`src/rtl/modsub_vec_ctrl_pkg.sv`:
```
// Shared constants and state encoding for the vector modular-subtraction sequencer.
package modsub_vec_ctrl_pkg;

  // Latency of the modsub core from i_sub_vld to o_sub_vldout.
  localparam int COMMON_MODSUB_DELAY = 1;

  typedef enum logic [1:0] {
    IDLE  = 2'd0,
    RUN   = 2'd1,
    DRAIN = 2'd2,
    DONE  = 2'd3
  } state_e;

endpackage

```
`src/rtl/modsub_vec_ctrl_if.sv`:
```
// Command and coefficient-RAM bus of the sequencer; master is the sequencer side.
interface modsub_vec_ctrl_if #(
  parameter int MWIDTH = 39,
  parameter int AWIDTH = 10,
  parameter int LWIDTH = 11
);
  logic              i_start;
  logic [LWIDTH-1:0] i_len;
  logic [AWIDTH-1:0] i_base_a;
  logic [AWIDTH-1:0] i_base_b;
  logic [AWIDTH-1:0] i_base_c;
  logic              i_stall;
  logic              o_busy;
  logic              o_done;
  logic              o_rd_en;
  logic [AWIDTH-1:0] o_rd_addr_a;
  logic [AWIDTH-1:0] o_rd_addr_b;
  logic [MWIDTH-1:0] i_rd_data_a;
  logic [MWIDTH-1:0] i_rd_data_b;
  logic              o_wr_en;
  logic [AWIDTH-1:0] o_wr_addr;
  logic [MWIDTH-1:0] o_wr_data;

  modport master (
    input  i_start, i_len, i_base_a, i_base_b, i_base_c, i_stall,
    input  i_rd_data_a, i_rd_data_b,
    output o_busy, o_done, o_rd_en, o_rd_addr_a, o_rd_addr_b,
    output o_wr_en, o_wr_addr, o_wr_data
  );

  modport slave (
    output i_start, i_len, i_base_a, i_base_b, i_base_c, i_stall,
    output i_rd_data_a, i_rd_data_b,
    input  o_busy, o_done, o_rd_en, o_rd_addr_a, o_rd_addr_b,
    input  o_wr_en, o_wr_addr, o_wr_data
  );

endinterface

```
`src/rtl/modsub_vec_ctrl_modsub.sv`:
```
// Single-stage modular subtractor: o_sub = (i_a - i_b) mod MOD for operands < MOD.
module modsub #(
  parameter int                MWIDTH = 39,
  parameter logic [MWIDTH-1:0] MOD    = 39'h40_0080_0001
) (
  input  logic              clk,
  input  logic              rst_n,
  input  logic [MWIDTH-1:0] i_a,
  input  logic [MWIDTH-1:0] i_b,
  input  logic              i_sub_vld,
  output logic [MWIDTH-1:0] o_sub,
  output logic              o_sub_vldout
);

  // A borrow out of the extended difference means a < b; adding MOD folds it back into range.
  function automatic logic [MWIDTH-1:0] mod_sub(input logic [MWIDTH-1:0] a,
                                                input logic [MWIDTH-1:0] b);
    logic [MWIDTH:0] diff;
    diff = {1'b0, a} - {1'b0, b};
    if (diff[MWIDTH]) diff = diff + {1'b0, MOD};
    return diff[MWIDTH-1:0];
  endfunction

  logic [MWIDTH-1:0] res_q;
  logic              vld_q;

  // stage p0 -> p1: result register
  always_ff @(posedge clk) begin
    res_q <= mod_sub(i_a, i_b);
  end

  always_ff @(posedge clk or negedge rst_n) begin
    if (!rst_n) vld_q <= 1'b0;
    else        vld_q <= i_sub_vld;
  end

  assign o_sub        = res_q;
  assign o_sub_vldout = vld_q;

endmodule

```
`src/rtl/modsub_vec_ctrl.sv`:
```
// Sequencer for C[i] = (A[i] - B[i]) mod MOD over a vector held in three RAM banks.
module modsub_vec_ctrl
  import modsub_vec_ctrl_pkg::*;
#(
  parameter int                MWIDTH = 39,
  parameter logic [MWIDTH-1:0] MOD    = 39'h40_0080_0001,
  parameter int                AWIDTH = 10,
  parameter int                LWIDTH = 11,
  parameter int                RD_LAT = 1
) (
  input logic               clk,
  input logic               rst_n,
  modsub_vec_ctrl_if.master bus
);

  localparam int IFW = $clog2(RD_LAT + 2);

  state_e            state_q;
  logic              busy_q, done_q;
  logic [LWIDTH-1:0] len_q, issued_q, issued_d;
  logic [AWIDTH-1:0] base_a_q, base_b_q;
  logic [AWIDTH-1:0] wr_addr_q, wr_addr_d;
  logic [IFW-1:0]    inflight_q, inflight_d;
  logic [RD_LAT-1:0] rd_vld_q;
  logic              rd_en, wr_en, last_issue, start_ok;
  logic [MWIDTH-1:0] sub_res;

  assign start_ok   = (state_q == IDLE) && bus.i_start;
  assign rd_en      = (state_q == RUN) && !bus.i_stall && (issued_q < len_q);
  assign last_issue = rd_en && ((issued_q + LWIDTH'(1)) == len_q);

  always_comb begin
    issued_d   = rd_en ? issued_q + LWIDTH'(1) : issued_q;
    wr_addr_d  = wr_en ? wr_addr_q + AWIDTH'(1) : wr_addr_q;
    inflight_d = inflight_q;
    case ({rd_en, wr_en})
      2'b10:   inflight_d = inflight_q + IFW'(1);
      2'b01:   inflight_d = inflight_q - IFW'(1);
      default: inflight_d = inflight_q;
    endcase
  end

  // Drain ends on the cycle the last outstanding result is written.
  always_ff @(posedge clk or negedge rst_n) begin
    if (!rst_n) begin
      state_q <= IDLE;
      busy_q  <= 1'b0;
      done_q  <= 1'b0;
    end else begin
      case (state_q)
        IDLE: if (bus.i_start) begin
          if (bus.i_len != '0) begin
            state_q <= RUN;
            busy_q  <= 1'b1;
          end else begin
            state_q <= DONE;
            done_q  <= 1'b1;
          end
        end
        RUN: if (last_issue) state_q <= DRAIN;
        DRAIN: if (inflight_d == '0) begin
          state_q <= DONE;
          busy_q  <= 1'b0;
          done_q  <= 1'b1;
        end
        DONE: begin
          state_q <= IDLE;
          done_q  <= 1'b0;
        end
        default: state_q <= IDLE;
      endcase
    end
  end

  always_ff @(posedge clk or negedge rst_n) begin
    if (!rst_n) begin
      len_q      <= '0;
      issued_q   <= '0;
      base_a_q   <= '0;
      base_b_q   <= '0;
      wr_addr_q  <= '0;
      inflight_q <= '0;
    end else begin
      inflight_q <= inflight_d;
      if (start_ok) begin
        len_q     <= bus.i_len;
        issued_q  <= '0;
        base_a_q  <= bus.i_base_a;
        base_b_q  <= bus.i_base_b;
        wr_addr_q <= bus.i_base_c;
      end else begin
        issued_q  <= issued_d;
        wr_addr_q <= wr_addr_d;
      end
    end
  end

  // stage p0 -> p(RD_LAT): read strobe delayed to line up with RAM data
  always_ff @(posedge clk or negedge rst_n) begin
    if (!rst_n) begin
      rd_vld_q <= '0;
    end else begin
      rd_vld_q[0] <= rd_en;
      for (int k = 1; k < RD_LAT; k++) rd_vld_q[k] <= rd_vld_q[k-1];
    end
  end

  modsub #(
    .MWIDTH (MWIDTH),
    .MOD    (MOD)
  ) u_modsub (
    .clk          (clk),
    .rst_n        (rst_n),
    .i_a          (bus.i_rd_data_a),
    .i_b          (bus.i_rd_data_b),
    .i_sub_vld    (rd_vld_q[RD_LAT-1]),
    .o_sub        (sub_res),
    .o_sub_vldout (wr_en)
  );

  assign bus.o_busy      = busy_q;
  assign bus.o_done      = done_q;
  assign bus.o_rd_en     = rd_en;
  assign bus.o_rd_addr_a = base_a_q + issued_q[AWIDTH-1:0];
  assign bus.o_rd_addr_b = base_b_q + issued_q[AWIDTH-1:0];
  assign bus.o_wr_en     = wr_en;
  assign bus.o_wr_addr   = wr_addr_q;
  assign bus.o_wr_data   = wr_en ? sub_res : '0;

endmodule

```
`src/flat_wrapper.sv`:
```
// flat-port wrapper written by rule: the top's interface ports become plain ports
module modsub_vec_ctrl_flat import modsub_vec_ctrl_pkg::*;
#(
  parameter int                MWIDTH = 39,
  parameter logic [MWIDTH-1:0] MOD    = 39'h40_0080_0001,
  parameter int                AWIDTH = 10,
  parameter int                LWIDTH = 11,
  parameter int                RD_LAT = 1
)
  (clk, rst_n, bus_i_start, bus_i_len, bus_i_base_a, bus_i_base_b, bus_i_base_c, bus_i_stall, bus_i_rd_data_a, bus_i_rd_data_b, bus_o_busy, bus_o_done, bus_o_rd_en, bus_o_rd_addr_a, bus_o_rd_addr_b, bus_o_wr_en, bus_o_wr_addr, bus_o_wr_data);
  modsub_vec_ctrl_if #(.MWIDTH(MWIDTH), .AWIDTH(AWIDTH), .LWIDTH(LWIDTH)) bus_i ();
  input logic clk;
  input logic rst_n;
  input wire logic [$bits(bus_i.i_start)-1:0] bus_i_start;
  input wire logic [$bits(bus_i.i_len)-1:0] bus_i_len;
  input wire logic [$bits(bus_i.i_base_a)-1:0] bus_i_base_a;
  input wire logic [$bits(bus_i.i_base_b)-1:0] bus_i_base_b;
  input wire logic [$bits(bus_i.i_base_c)-1:0] bus_i_base_c;
  input wire logic [$bits(bus_i.i_stall)-1:0] bus_i_stall;
  input wire logic [$bits(bus_i.i_rd_data_a)-1:0] bus_i_rd_data_a;
  input wire logic [$bits(bus_i.i_rd_data_b)-1:0] bus_i_rd_data_b;
  output wire logic [$bits(bus_i.o_busy)-1:0] bus_o_busy;
  output wire logic [$bits(bus_i.o_done)-1:0] bus_o_done;
  output wire logic [$bits(bus_i.o_rd_en)-1:0] bus_o_rd_en;
  output wire logic [$bits(bus_i.o_rd_addr_a)-1:0] bus_o_rd_addr_a;
  output wire logic [$bits(bus_i.o_rd_addr_b)-1:0] bus_o_rd_addr_b;
  output wire logic [$bits(bus_i.o_wr_en)-1:0] bus_o_wr_en;
  output wire logic [$bits(bus_i.o_wr_addr)-1:0] bus_o_wr_addr;
  output wire logic [$bits(bus_i.o_wr_data)-1:0] bus_o_wr_data;
  assign bus_i.i_start = bus_i_start;
  assign bus_i.i_len = bus_i_len;
  assign bus_i.i_base_a = bus_i_base_a;
  assign bus_i.i_base_b = bus_i_base_b;
  assign bus_i.i_base_c = bus_i_base_c;
  assign bus_i.i_stall = bus_i_stall;
  assign bus_i.i_rd_data_a = bus_i_rd_data_a;
  assign bus_i.i_rd_data_b = bus_i_rd_data_b;
  assign bus_o_busy = bus_i.o_busy;
  assign bus_o_done = bus_i.o_done;
  assign bus_o_rd_en = bus_i.o_rd_en;
  assign bus_o_rd_addr_a = bus_i.o_rd_addr_a;
  assign bus_o_rd_addr_b = bus_i.o_rd_addr_b;
  assign bus_o_wr_en = bus_i.o_wr_en;
  assign bus_o_wr_addr = bus_i.o_wr_addr;
  assign bus_o_wr_data = bus_i.o_wr_data;
  modsub_vec_ctrl #(.MWIDTH(MWIDTH), .MOD(MOD), .AWIDTH(AWIDTH), .LWIDTH(LWIDTH), .RD_LAT(RD_LAT)) u_core (.clk(clk), .rst_n(rst_n), .bus(bus_i));
endmodule
```
`config.mk`:
```
export PLATFORM = ihp-sg13g2
export DESIGN_NAME = modsub_vec_ctrl_flat
export DESIGN_NICKNAME = d
export VERILOG_FILES = /design/src/rtl/modsub_vec_ctrl_pkg.sv /design/src/rtl/modsub_vec_ctrl_if.sv /design/src/rtl/modsub_vec_ctrl_modsub.sv /design/src/rtl/modsub_vec_ctrl.sv /design/src/flat_wrapper.sv
export SDC_FILE = /design/constraint.sdc
export NUM_CORES = 1
export LEC_CHECK = 0
export ABC_AREA = 1
export BUFFER_PORTS_ARGS = -buffer_cell sg13g2_buf_2
export CORE_UTILIZATION = 45
export DETAILED_ROUTE_END_ITERATION = 8
export MAX_ROUTING_LAYER = Metal4
export PLACE_DENSITY = 0.67
export RECOVER_POWER = 100
export SYNTH_ARGS = -nofsm -noshare
export SYNTH_HDL_FRONTEND = slang
export SYNTH_SLANG_ARGS = --single-unit
```
`constraint.sdc`:
```
create_clock -name clk -period 5.2 [get_ports clk]
set_input_delay 0.52 -clock clk [delete_from_list [all_inputs] [get_ports clk]]
set_output_delay 0.52 -clock clk [all_outputs]
set_load 0.05 [all_outputs]
```
==> results of run 1 <==
## final cells by class
type / count / share of cell area (%)
Clock buffer: 17 / 4.713
Clock inverter: 13 / 0.4451
Inverter: 194 / 6.653
Multi-Input combinational cell: 742 / 44.22
Sequential cell: 99 / 30.50
Tie cell: 39 / 1.780
Timing Repair Buffer: 226 / 11.69
## worst max-delay path by stage
stage,startpoint,endpoint,cells after the start,slack [ns]
5_1_grt,bus_i_rd_data_a[0],u_core.u_modsub.o_sub[13]$_DFF_P_,42,0.81
3_3_place_gp,bus_i_rd_data_a[0],u_core.u_modsub.o_sub[13]$_DFF_P_,42,1.51
4_1_cts,bus_i_rd_data_a[0],u_core.u_modsub.o_sub[13]$_DFF_P_,42,1.74
2_1_floorplan,bus_i_rd_data_b[2],u_core.u_modsub.o_sub[37]$_DFF_P_,31,2.12
3_5_place_dp,bus_i_rd_data_a[0],u_core.u_modsub.o_sub[13]$_DFF_P_,42,1.43
6_report,bus_i_rd_data_a[0],u_core.u_modsub.o_sub[13]$_DFF_P_,42,1.41
## state kept, by name (all words and copies together), names as in the netlist, 2 cells and up
| signal | count |
|---|---|
| u_core.inflight_q | 2 |
| u_core.state_q | 2 |
| u_core.u_modsub.o_sub | 39 |
| u_core.base_b_q | 10 |
| u_core.bus.o_wr_addr | 10 |
| u_core.issued_q | 11 |
| u_core.base_a_q | 10 |
| u_core.len_q | 11 |
## report_power, final
| part | total [mW] | internal [mW] | switching (mW) |
|---|---|---|---|
| clock network | 0.700 | 0.468 | 0.232 |
| registers | 1.47 | 1.36 | 0.105 |
| logic | 1.24 | 0.413 | 0.827 |
## metal layers
| metal | share of wire, % | global-route usage [%] | vias to the layer above | routed length, um |
|---|---|---|---|---|
| Metal5 | 0 | - | - | 0 |
| Metal4 | 1.6 | 0 | 0 | 404 |
| Metal3 | 45 | 13.31 | 44 | 11660 |
| Metal2 | 53 | 19.84 | 2830 | 13760 |
| Metal1 | - | - | 3808 | - |
## kinds of logic (layout without fill, tap and decap cells)
kind of cell / Yosys count / count (layout) / synth area share (%)
xor gates and xnor gates: 109 / 109 / 11.97
AOI/OAI and AO/OA: 123 / 123 / 8.959
other: 1 / 39 / 0.05489
and+or+nand+nor: 488 / 488 / 29.93
muxes: 22 / 22 / 3.019
buffers and inverters: 218 / 450 / 9.387
DFF: 99 / 99 / 36.68
## placed cells by master, fill, tap and decap left out, drive strengths merged
cell type	instances
and2	7
nand2b	27
nand3b	3
nand2	226
o21ai	42
dfrbpq	99
inv	207
nand3	34
a21o	8
buf	243
nor3	16
a22oi	7
xor2	41
nand4	10
a21oi	63
nor2b	29
mux2	22
nor4	3
nor2	133
xnor2	68
tiehi	39
a221oi	3
==> summary.txt, run 1 <==
Status
  • Status: complete, but fails checks
  • Failing checks: max-fanout violations

Layout
  • Synth-to-layout area growth: 20.26%
  • Final net count: approximately 1400
  • Post-route insts no fill: 1330
  • Area of the multi-input gates: 7031 um^2
  • Sequential cell area: 4850 um^2
  • # diodes: 0
  • Final Util: 55.94%
  • Ratio of cells with drive above 1 in the final layout: 11.65%
  • # fillers: between 1500 and 2000
  • Cell area after layout: 15900 um^2

Route
  • Wire length per cell: 19.42 um
  • Wirelength, routed: 25830 um
  • Post-route ant nets: 0
  • First DRT Iteration DRCs: around 250
  • Via count: 6682
  • DRC: 0
  • Drt pass-1 iters: 4
  • Vias per cell: 5.024

Power and ir drop
  • Power after layout: 3.409 mW
  • Cell Pwr Density: 214.4 nW/um^2
  • Leak: 839.6 nW
  • VDD IR max: 3.329 mV

Worst setup path
  • CP bufs+invs: 4
  • Crit path DAT: 3.96 ns
  • Crit path max fanout: 8
  • CP Data Required Time: 5.36 ns
  • Worst Reg-to-Reg Cells: 20
  • Setup crit end kind: register
  • Worst path top cell family by delay: simple AND/OR/NAND/NOR gates
  • Worst path slowest cell: nor2b_1
  • Max stage delay on crit path: 0.17 ns
  • R2r endpoint: u_core.bus.o_busy$_DFFE_PN0P_
  • Reg-to-reg slack, setup: around 2.8 ns
  • RR Startpoint: u_core.issued_q[1]$_DFFE_PN0P_
  • Crit Path Category: primary input to register
  • Startpoint class of the critical path: primary input
  • CP dominant cell by count: nand2_1

Global routing
  • Largest net degree at the start of global routing: 17
  • Initial antenna violation count: 0
  • Vias in the first global route: 6932
  • GRT Total Usage: 11.25%
  • First-pass GRT wire length: 41050 um
  • Global route total overflow: 0

Synthesis
  • Netlist cell types: 30
  • Synth Warn #: 1
  • Share of Yosys cell area claimed by the top area cell type: 36.68%
  • Largest cells by area after synthesis: dfrbpq_1 37%, nand2_1 11%, inv_1 7.9%
  • Most numerous cell in the Yosys netlist: nand2_1
  • Most frequently used flop master after synthesis: dfrbpq_1
  • Mapped cell area: 13220 um^2
  • Average footprint of a synthesized cell: 12.47 um^2
  • Dominant cell type by area after synthesis: dfrbpq_1
  • Number of synthesized register bits: 99
  • Post-Syn Instances: about 1100
  • Sequential area share after synthesis: 36.68%
  • Most frequent cells after synthesis: 200 x nand2_1, 192 x inv_1, 129 x nor2_1

Die
  • TAP cells: 0
  • DIE AREA: 42610 um^2
  • Core region area: 28420 um^2
  • Top Ports: between 150 and 200
  • Die Ht: a little over 200 um
  • DIE WIDTH: 206.4 um
  • Row count: 44
  • Starting Density: 46.52%

STA
  • Hold_ws: roughly 0.19 ns
  • Fin. max-slew vios: 0
  • # setup viols final: 0
  • Normalized max-slew margin: approximately 87%
  • Post-layout min period: roughly 3.8 ns
  • TNS Setup: 0 ns
  • Setup ws final: about 1.4 ns
  • Setup Skew: around 0.0037 ns
  • RSZ-0062 raised after global routing: false
  • Fin crit share: 72.93%
  • Final hold vios: 0
  • Worst Tran Pin Value: 0.3280 ns
  • Fmax achieved: 0.2637 GHz
  • Max-fanout violation count: 1

Placement
  • Placement Cell Area: 15310 um^2
  • Gpl congestion: 0.7053
  • Pre-CTS WS: 1.435 ns
  • Placed Instances: between 1000 and 1500
  • I/O Buffers: 195
  • Hpwl dp: 22290 um

Clock network
  • TritonCTS clock tree: built
  • H-tree Lvls: 4
  • CTS Hold Bufs: 0
  • Bufs on Longest Clock Path: 2
  • Post-CTS setup buffer count: 0
  • Worst-Skew Late Latency: 0.29 ns
  • Worst-path clk slew: 0.03 ns
  • Cts repair resizes: 0
  • Cts bufs inserted: 17
  • CTS root buf: buf_8
  • Clock sink count: 99

Worst hold path
  • WHS Endpoint: u_core.u_modsub.o_sub_vldout$_DFF_PN0_
  • Hold_sp: u_core.rd_vld_q$_DFF_PN0_
  • WHS Path Cells: 0
  • Hold Path Class: register to register

Run
  • Max-cap violations: 0
Power figures use the tool's default switching activity.
==> run 2: changes to the inputs <==
Settings changed: PLACE_DENSITY 0.67 to 0.69.
Clock period 5.2 ns to 3.34 ns, I/O delays scaled along.
==> run 2 against run 1 <==
The flow still finishes with violations (max-fanout violations); hold slack worse by 0.00077 ns; design area up 0.88%; via count up 0.10%; die area unchanged; total power up 56%.
==> summary.txt, run 2 (synthesized netlist as in run 1, its figures left out) <==
Status
  • Status: complete, but fails checks
  • Failing checks: max-fanout violations

STA
  • Final hold vios: 0
  • # setup viols final: 0
  • Setup Skew: about 0.019 ns
  • Max-fanout violation count: 1
  • Worst Tran Pin Value: between 0.2 and 0.3 ns
  • RSZ-0062 raised after global routing: false
  • Fmax achieved: 0.3345 GHz
  • Fin crit share: 89.50%
  • Normalized max-slew margin: 88.56%
  • Post-layout min period: around 3 ns
  • Setup ws final: 0.3508 ns
  • Fin. max-slew vios: 0
  • TNS Setup: 0 ns

Placement
  • I/O Buffers: 195
  • Placed Instances: 1309
  • Gpl congestion: 0.7147
  • Hpwl dp: around 22000 um
  • Pre-CTS WS: 0.02016 ns

Power and ir drop
  • Leak: between 800 and 900 nW
  • P_sw: 1.809 mW
  • Seq pwr share: 43.0%
  • Cell Pwr Density: 331.1 nW/um^2
  • Internal: 3.501 mW
  • Clock share of power: 20.4%
  • Switching share of power: 34.06%
  • VDD IR max: approximately 7.0 mV
  • Combinational Power Share: 36.6%

Global routing
  • Initial antenna violation count: 0
  • Largest net degree at the start of global routing: 17
  • GRT Total Usage: 11.07%
  • First-pass GRT wire length: between 40000 and 50000 um
  • Global route total overflow: 0
  • Vias in the first global route: 6872

Worst setup path
  • Crit path depth: 40
  • Reg-to-reg slack, setup: 0.92 ns
  • Max stage delay on crit path: 0.17 ns
  • RR Startpoint: u_core.issued_q[0]$_DFFE_PN0P_
  • CP Data Required Time: 3.51 ns
  • Crit path max fanout: 6
  • CP bufs+invs: 2
  • Crit Path Category: primary input to register
  • CP startpoint: bus_i_rd_data_a[0]
  • Worst Reg-to-Reg Cells: 16
  • Setup crit end kind: register
  • R2r endpoint: u_core.state_q[1]$_DFFE_PN0P_
  • Startpoint class of the critical path: primary input
  • Worst path top cell family by delay: simple AND/OR/NAND/NOR gates
  • Crit path DAT: 3.16 ns
  • Worst path slowest cell: nand3b_1
  • Worst setup endpoint: u_core.u_modsub.o_sub[13]$_DFF_P_

Die
  • Die Ht: 206.4 um
  • Row count: 44
  • TAP cells: 0
  • Starting Density: 46.52%
  • DIE WIDTH: roughly 210 um
  • Top Ports: just under 200
  • DIE AREA: 42610 um^2
  • Core region area: 28420 um^2

Clock network
  • CTS Hold Bufs: 0
  • H-tree Lvls: 4
  • TritonCTS clock tree: built
  • CTS root buf: buf_8
  • Bufs on Longest Clock Path: 2
  • Worst-path clk slew: 0.03 ns
  • Cts bufs inserted: 17
  • Clock sink count: 99
  • Post-CTS setup buffer count: 0
  • Cts repair resizes: 0
  • Worst-Skew Late Latency: 0.30 ns

Layout
  • # fillers: 1715
  • Most common cell after layout, fill and taps aside: inv_1
  • Ratio of cells with drive above 1 in the final layout: between 10% and 20%
  • Final net count: 1451
  • Post-route insts no fill: 1339
  • Max FFs per register: 39
  • Most frequent cells in the layout: 205 x inv_1, 203 x nand2_1, 130 x nor2_1
  • # diodes: 0
  • Synth-to-layout area growth: 21.31%

Route
  • Via count: 6689
  • First DRT Iteration DRCs: 258
  • DRC: 0
  • Post-route ant nets: 0
  • Wire length per cell: around 19 um
  • Vias per cell: 4.996
  • Drt pass-1 iters: 5
  • Wirelength, routed: 25680 um

Worst hold path
  • Hold Path Class: register to register

Run
  • Max-cap violations: 0
==> run 2: area by class of cell <==
| class | instances | area [um^2] | share of cell area (%) |
|---|---|---|---|
| Clock inverter | 13 | 70.76 | 0.4412 |
| Multi-Input combinational cell | 742 | 7102 | 44.28 |
| Inverter | 194 | 1060 | 6.606 |
| Sequential cell | 99 | 4850 | 30.24 |
| Timing Repair Buffer | 235 | 1925 | 12.00 |
| Clock buffer | 17 | 749.3 | 4.672 |
| Tie cell | 39 | 283.0 | 1.765 |
==> run 2: worst min-delay path by stage <==
stage / start / end / slack (ns) / depth (start not counted)
global route: bus_i_base_a[7] / u_core.base_a_q[7]$_DFFE_PN0P_ / 0.18 / 3
floorplan: u_core.rd_vld_q$_DFF_PN0_ / u_core.u_modsub.o_sub_vldout$_DFF_PN0_ / 0.18 / 0
detailed placement: u_core.rd_vld_q$_DFF_PN0_ / u_core.u_modsub.o_sub_vldout$_DFF_PN0_ / 0.19 / 0
CTS: bus_i_base_c[0] / u_core.bus.o_wr_addr[0]$_DFFE_PN0P_ / 0.18 / 3
finish: u_core.rd_vld_q$_DFF_PN0_ / u_core.u_modsub.o_sub_vldout$_DFF_PN0_ / 0.19 / 0
global placement: u_core.rd_vld_q$_DFF_PN0_ / u_core.u_modsub.o_sub_vldout$_DFF_PN0_ / 0.19 / 0
==> run 2: power by group through the flow <==
stage / logic [mW] / registers [mW] / clock network [mW]
after floorplan: 1.41 / 2.35 / 0
after global placement: 2.02 / 2.29 / 0
after detailed placement: 2.04 / 2.30 / 0
after CTS: 2.05 / 2.29 / 1.11
after global routing: 2.12 / 2.32 / 1.15
final: 1.94 / 2.29 / 1.08
==> run 2: layer usage <==
layer,wire [um],vias to the layer above,global-route usage [%]
Metal1,-,3827,-
Metal5,0,-,-
Metal4,482,0,0.02088
Metal2,13820,2776,19.82
Metal3,11380,86,12.87
==> run 2: stage by stage <==
step | power, mW | hold slack [ns] | utilization (%) | instance area, um^2
6_report | 5.311 | 0.1914 | 56.44 | 16040
2_1_floorplan | 3.765 | 0.1836 | - | 13500
3_5_place_dp | 4.340 | 0.1890 | 54.10 | 15380
3_3_place_gp | 4.315 | 0.1878 | 54.10 | 15380
5_1_grt | 5.593 | 0.1771 | 56.44 | 16040
4_1_cts | 5.443 | 0.1822 | 56.98 | 16200
==> run 3: changes to the inputs <==
--- a/constraint.sdc
+++ b/constraint.sdc
@@ -3,2 +3,2 @@
 set_output_delay 0.334 -clock clk [all_outputs]
-set_load 0.05 [all_outputs]
+set_load 0.01 [all_outputs]
==> run 3 against run 2 <==
Flip-flop and latch count stayed put; critical endpoint is now u_core.u_modsub.o_sub[37]$_DFF_P_; highest routed layer unchanged; total power is 9.1% lower; via count increased by 0.15%; the run still ends with max-fanout violations unresolved.
==> summary.txt, run 3 (synthesized netlist as in run 1, its figures left out) <==
Status
  • Status: complete, but fails checks
  • Failing checks: max-fanout violations

Worst setup path
  • Worst Reg-to-Reg Cells: 20
  • R2r endpoint: u_core.bus.o_busy$_DFFE_PN0P_
  • Startpoint class of the critical path: primary input
  • Crit path max fanout: 4
  • Crit Path Category: primary input to register
  • CP Data Required Time: 3.52 ns
  • CP dominant cell by count: nand2_2
  • Reg-to-reg slack, setup: 0.91 ns
  • RR Startpoint: u_core.issued_q[1]$_DFFE_PN0P_
  • Setup crit end kind: register
  • Worst path slowest cell: nand3_1
  • Crit path DAT: between 3 and 4 ns
  • Max stage delay on crit path: 0.16 ns

Route
  • DRC: 0
  • Wirelength, routed: 26120 um
  • Drt pass-1 iters: 4
  • First DRT Iteration DRCs: 252
  • Wire length per cell: 19.51 um
  • Via count: approximately 6700
  • Vias per cell: 5.003
  • Post-route ant nets: 0

Die
  • Starting Density: 46.52%
  • DIE AREA: 42610 um^2
  • Die Ht: 206.4 um
  • Core region area: between 20000 and 30000 um^2
  • DIE WIDTH: roughly 210 um
  • TAP cells: 0
  • Top Ports: ~200
  • Row count: 44

STA
  • RSZ-0062 raised after global routing: false
  • Setup ws final: around 0.32 ns
  • Fin. max-slew vios: 0
  • Setup Skew: a little over 0.007 ns
  • Final hold vios: 0
  • Fin crit share: 90.45%
  • Normalized max-slew margin: about 88%
  • Hold_ws: 0.1933 ns
  • # setup viols final: 0
  • Worst Tran Pin Value: 0.2915 ns
  • Fmax achieved: 0.3310 GHz
  • TNS Setup: 0 ns
  • Max-fanout violation count: 1
  • Post-layout min period: 3.021 ns

Clock network
  • Post-CTS setup buffer count: 0
  • CTS Hold Bufs: 0
  • Cts repair resizes: 0
  • Worst-Skew Late Latency: approximately 0.3 ns
  • Cts bufs inserted: 17
  • H-tree Lvls: 4
  • Bufs on Longest Clock Path: 2
  • TritonCTS clock tree: built
  • Worst-path clk slew: 0.03 ns
  • CTS root buf: buf_8
  • Clock sink count: 99

Worst hold path
  • Hold Path Class: register to register
  • WHS Endpoint: u_core.u_modsub.o_sub_vldout$_DFF_PN0_
  • Hold_sp: u_core.rd_vld_q$_DFF_PN0_
  • WHS Path Cells: 0

Placement
  • I/O Buffers: between 150 and 200
  • Pre-CTS WS: about 0.035 ns
  • Placement Cell Area: 15380 um^2
  • Hpwl dp: between 20000 and 25000 um
  • Placed Instances: about 1300
  • Gpl congestion: about 0.72

Power and ir drop
  • Cell Pwr Density: 301.0 nW/um^2
  • Seq pwr share: between 40% and 50%
  • Power after layout: just under 5 mW
  • P_sw: 1.329 mW
  • Clock share of power: 22.6%
  • VDD IR max: approximately 3.5 mV
  • Leak: 837.4 nW
  • Switching share of power: 27.54%
  • Internal: 3.497 mW
  • Combinational Power Share: ~30%

Layout
  • Most frequent cells in the layout: 206 x inv_1, 202 x nand2_1, 130 x nor2_1
  • Max FFs per register: 39
  • Post-route insts no fill: 1339
  • Synth-to-layout area growth: 21.30%
  • Most common cell after layout, fill and taps aside: inv_1
  • Final net count: 1451
  • Ratio of cells with drive above 1 in the final layout: 12.92%
  • # fillers: ~1700
  • # diodes: 0
  • Final Util: roughly 56%
  • Cell area after layout: 16040 um^2

Global routing
  • Largest net degree at the start of global routing: 17
  • GRT Total Usage: between 10% and 20%
  • First-pass GRT wire length: between 40000 and 50000 um
  • Initial antenna violation count: 0
  • Global route total overflow: 0
  • Vias in the first global route: just under 7000

Run
  • Max-cap violations: 0
run 3: changes by cell type in the layout (fill, tap and decap cells not counted):
| cell | change |
|---|---|
| inv_1 | +1 |
| inv_2 | -1 |
| nand2_1 | -1 |
| nand2_2 | +1 |
| nor2b_1 | +1 |
| nor2b_2 | -1 |
run 3: critical path, delay by kind of cell:
family | cells | cell delay [ns]
buffers and inverters | 1 | 0.06
xor gates and xnor gates | 2 | 0.27
and+or+nand+nor | 31 | 2.54
run 3: layout make-up:
| cell class | count | area, um^2 | area share [%] |
|---|---|---|---|
| multi-input combinational | 742 | 7102 | 44.28 |
| tie | 39 | 283.0 | 1.765 |
| sequential | 99 | 4850 | 30.24 |
| clock buffer | 17 | 749.3 | 4.672 |
| clock inverter | 13 | 70.76 | 0.4412 |
| timing repair buffer | 235 | 1925 | 12.00 |
| inverter | 194 | 1058 | 6.596 |
run 3: how the worst max path moves through the flow:
stage / start / end / slack [ns] / cells past startpoint
floorplan: bus_i_rd_data_b[2] / u_core.u_modsub.o_sub[37]$_DFF_P_ / 0.44 / 31
global placement: bus_i_rd_data_b[2] / u_core.u_modsub.o_sub[37]$_DFF_P_ / 0.13 / 38
detailed placement: bus_i_rd_data_b[2] / u_core.u_modsub.o_sub[37]$_DFF_P_ / 0.04 / 38
CTS: bus_i_rd_data_b[2] / u_core.u_modsub.o_sub[37]$_DFF_P_ / 0.35 / 38
global route: bus_i_rd_data_a[0] / u_core.u_modsub.o_sub[4]$_DFF_P_ / 0.02 / 40
finish: bus_i_rd_data_b[2] / u_core.u_modsub.o_sub[37]$_DFF_P_ / 0.32 / 34
run 3: routing by layer:
metal	up-vias	wire, um	GRT usage (%)
Metal4	0	300	0
Metal5	-	0	-
Metal1	3827	-	-
Metal3	52	11620	13.40
Metal2	2820	14200	20.01
run 3: power groups by stage:
stage | registers, mW | clock network, mW | logic [mW]
finish | 2.29 | 1.09 | 1.45
floorplan | 2.26 | 0 | 1.02
CTS | 2.29 | 1.12 | 1.54
detailed placement | 2.31 | 0 | 1.53
global route | 2.32 | 1.16 | 1.63
global placement | 2.30 | 0 | 1.51
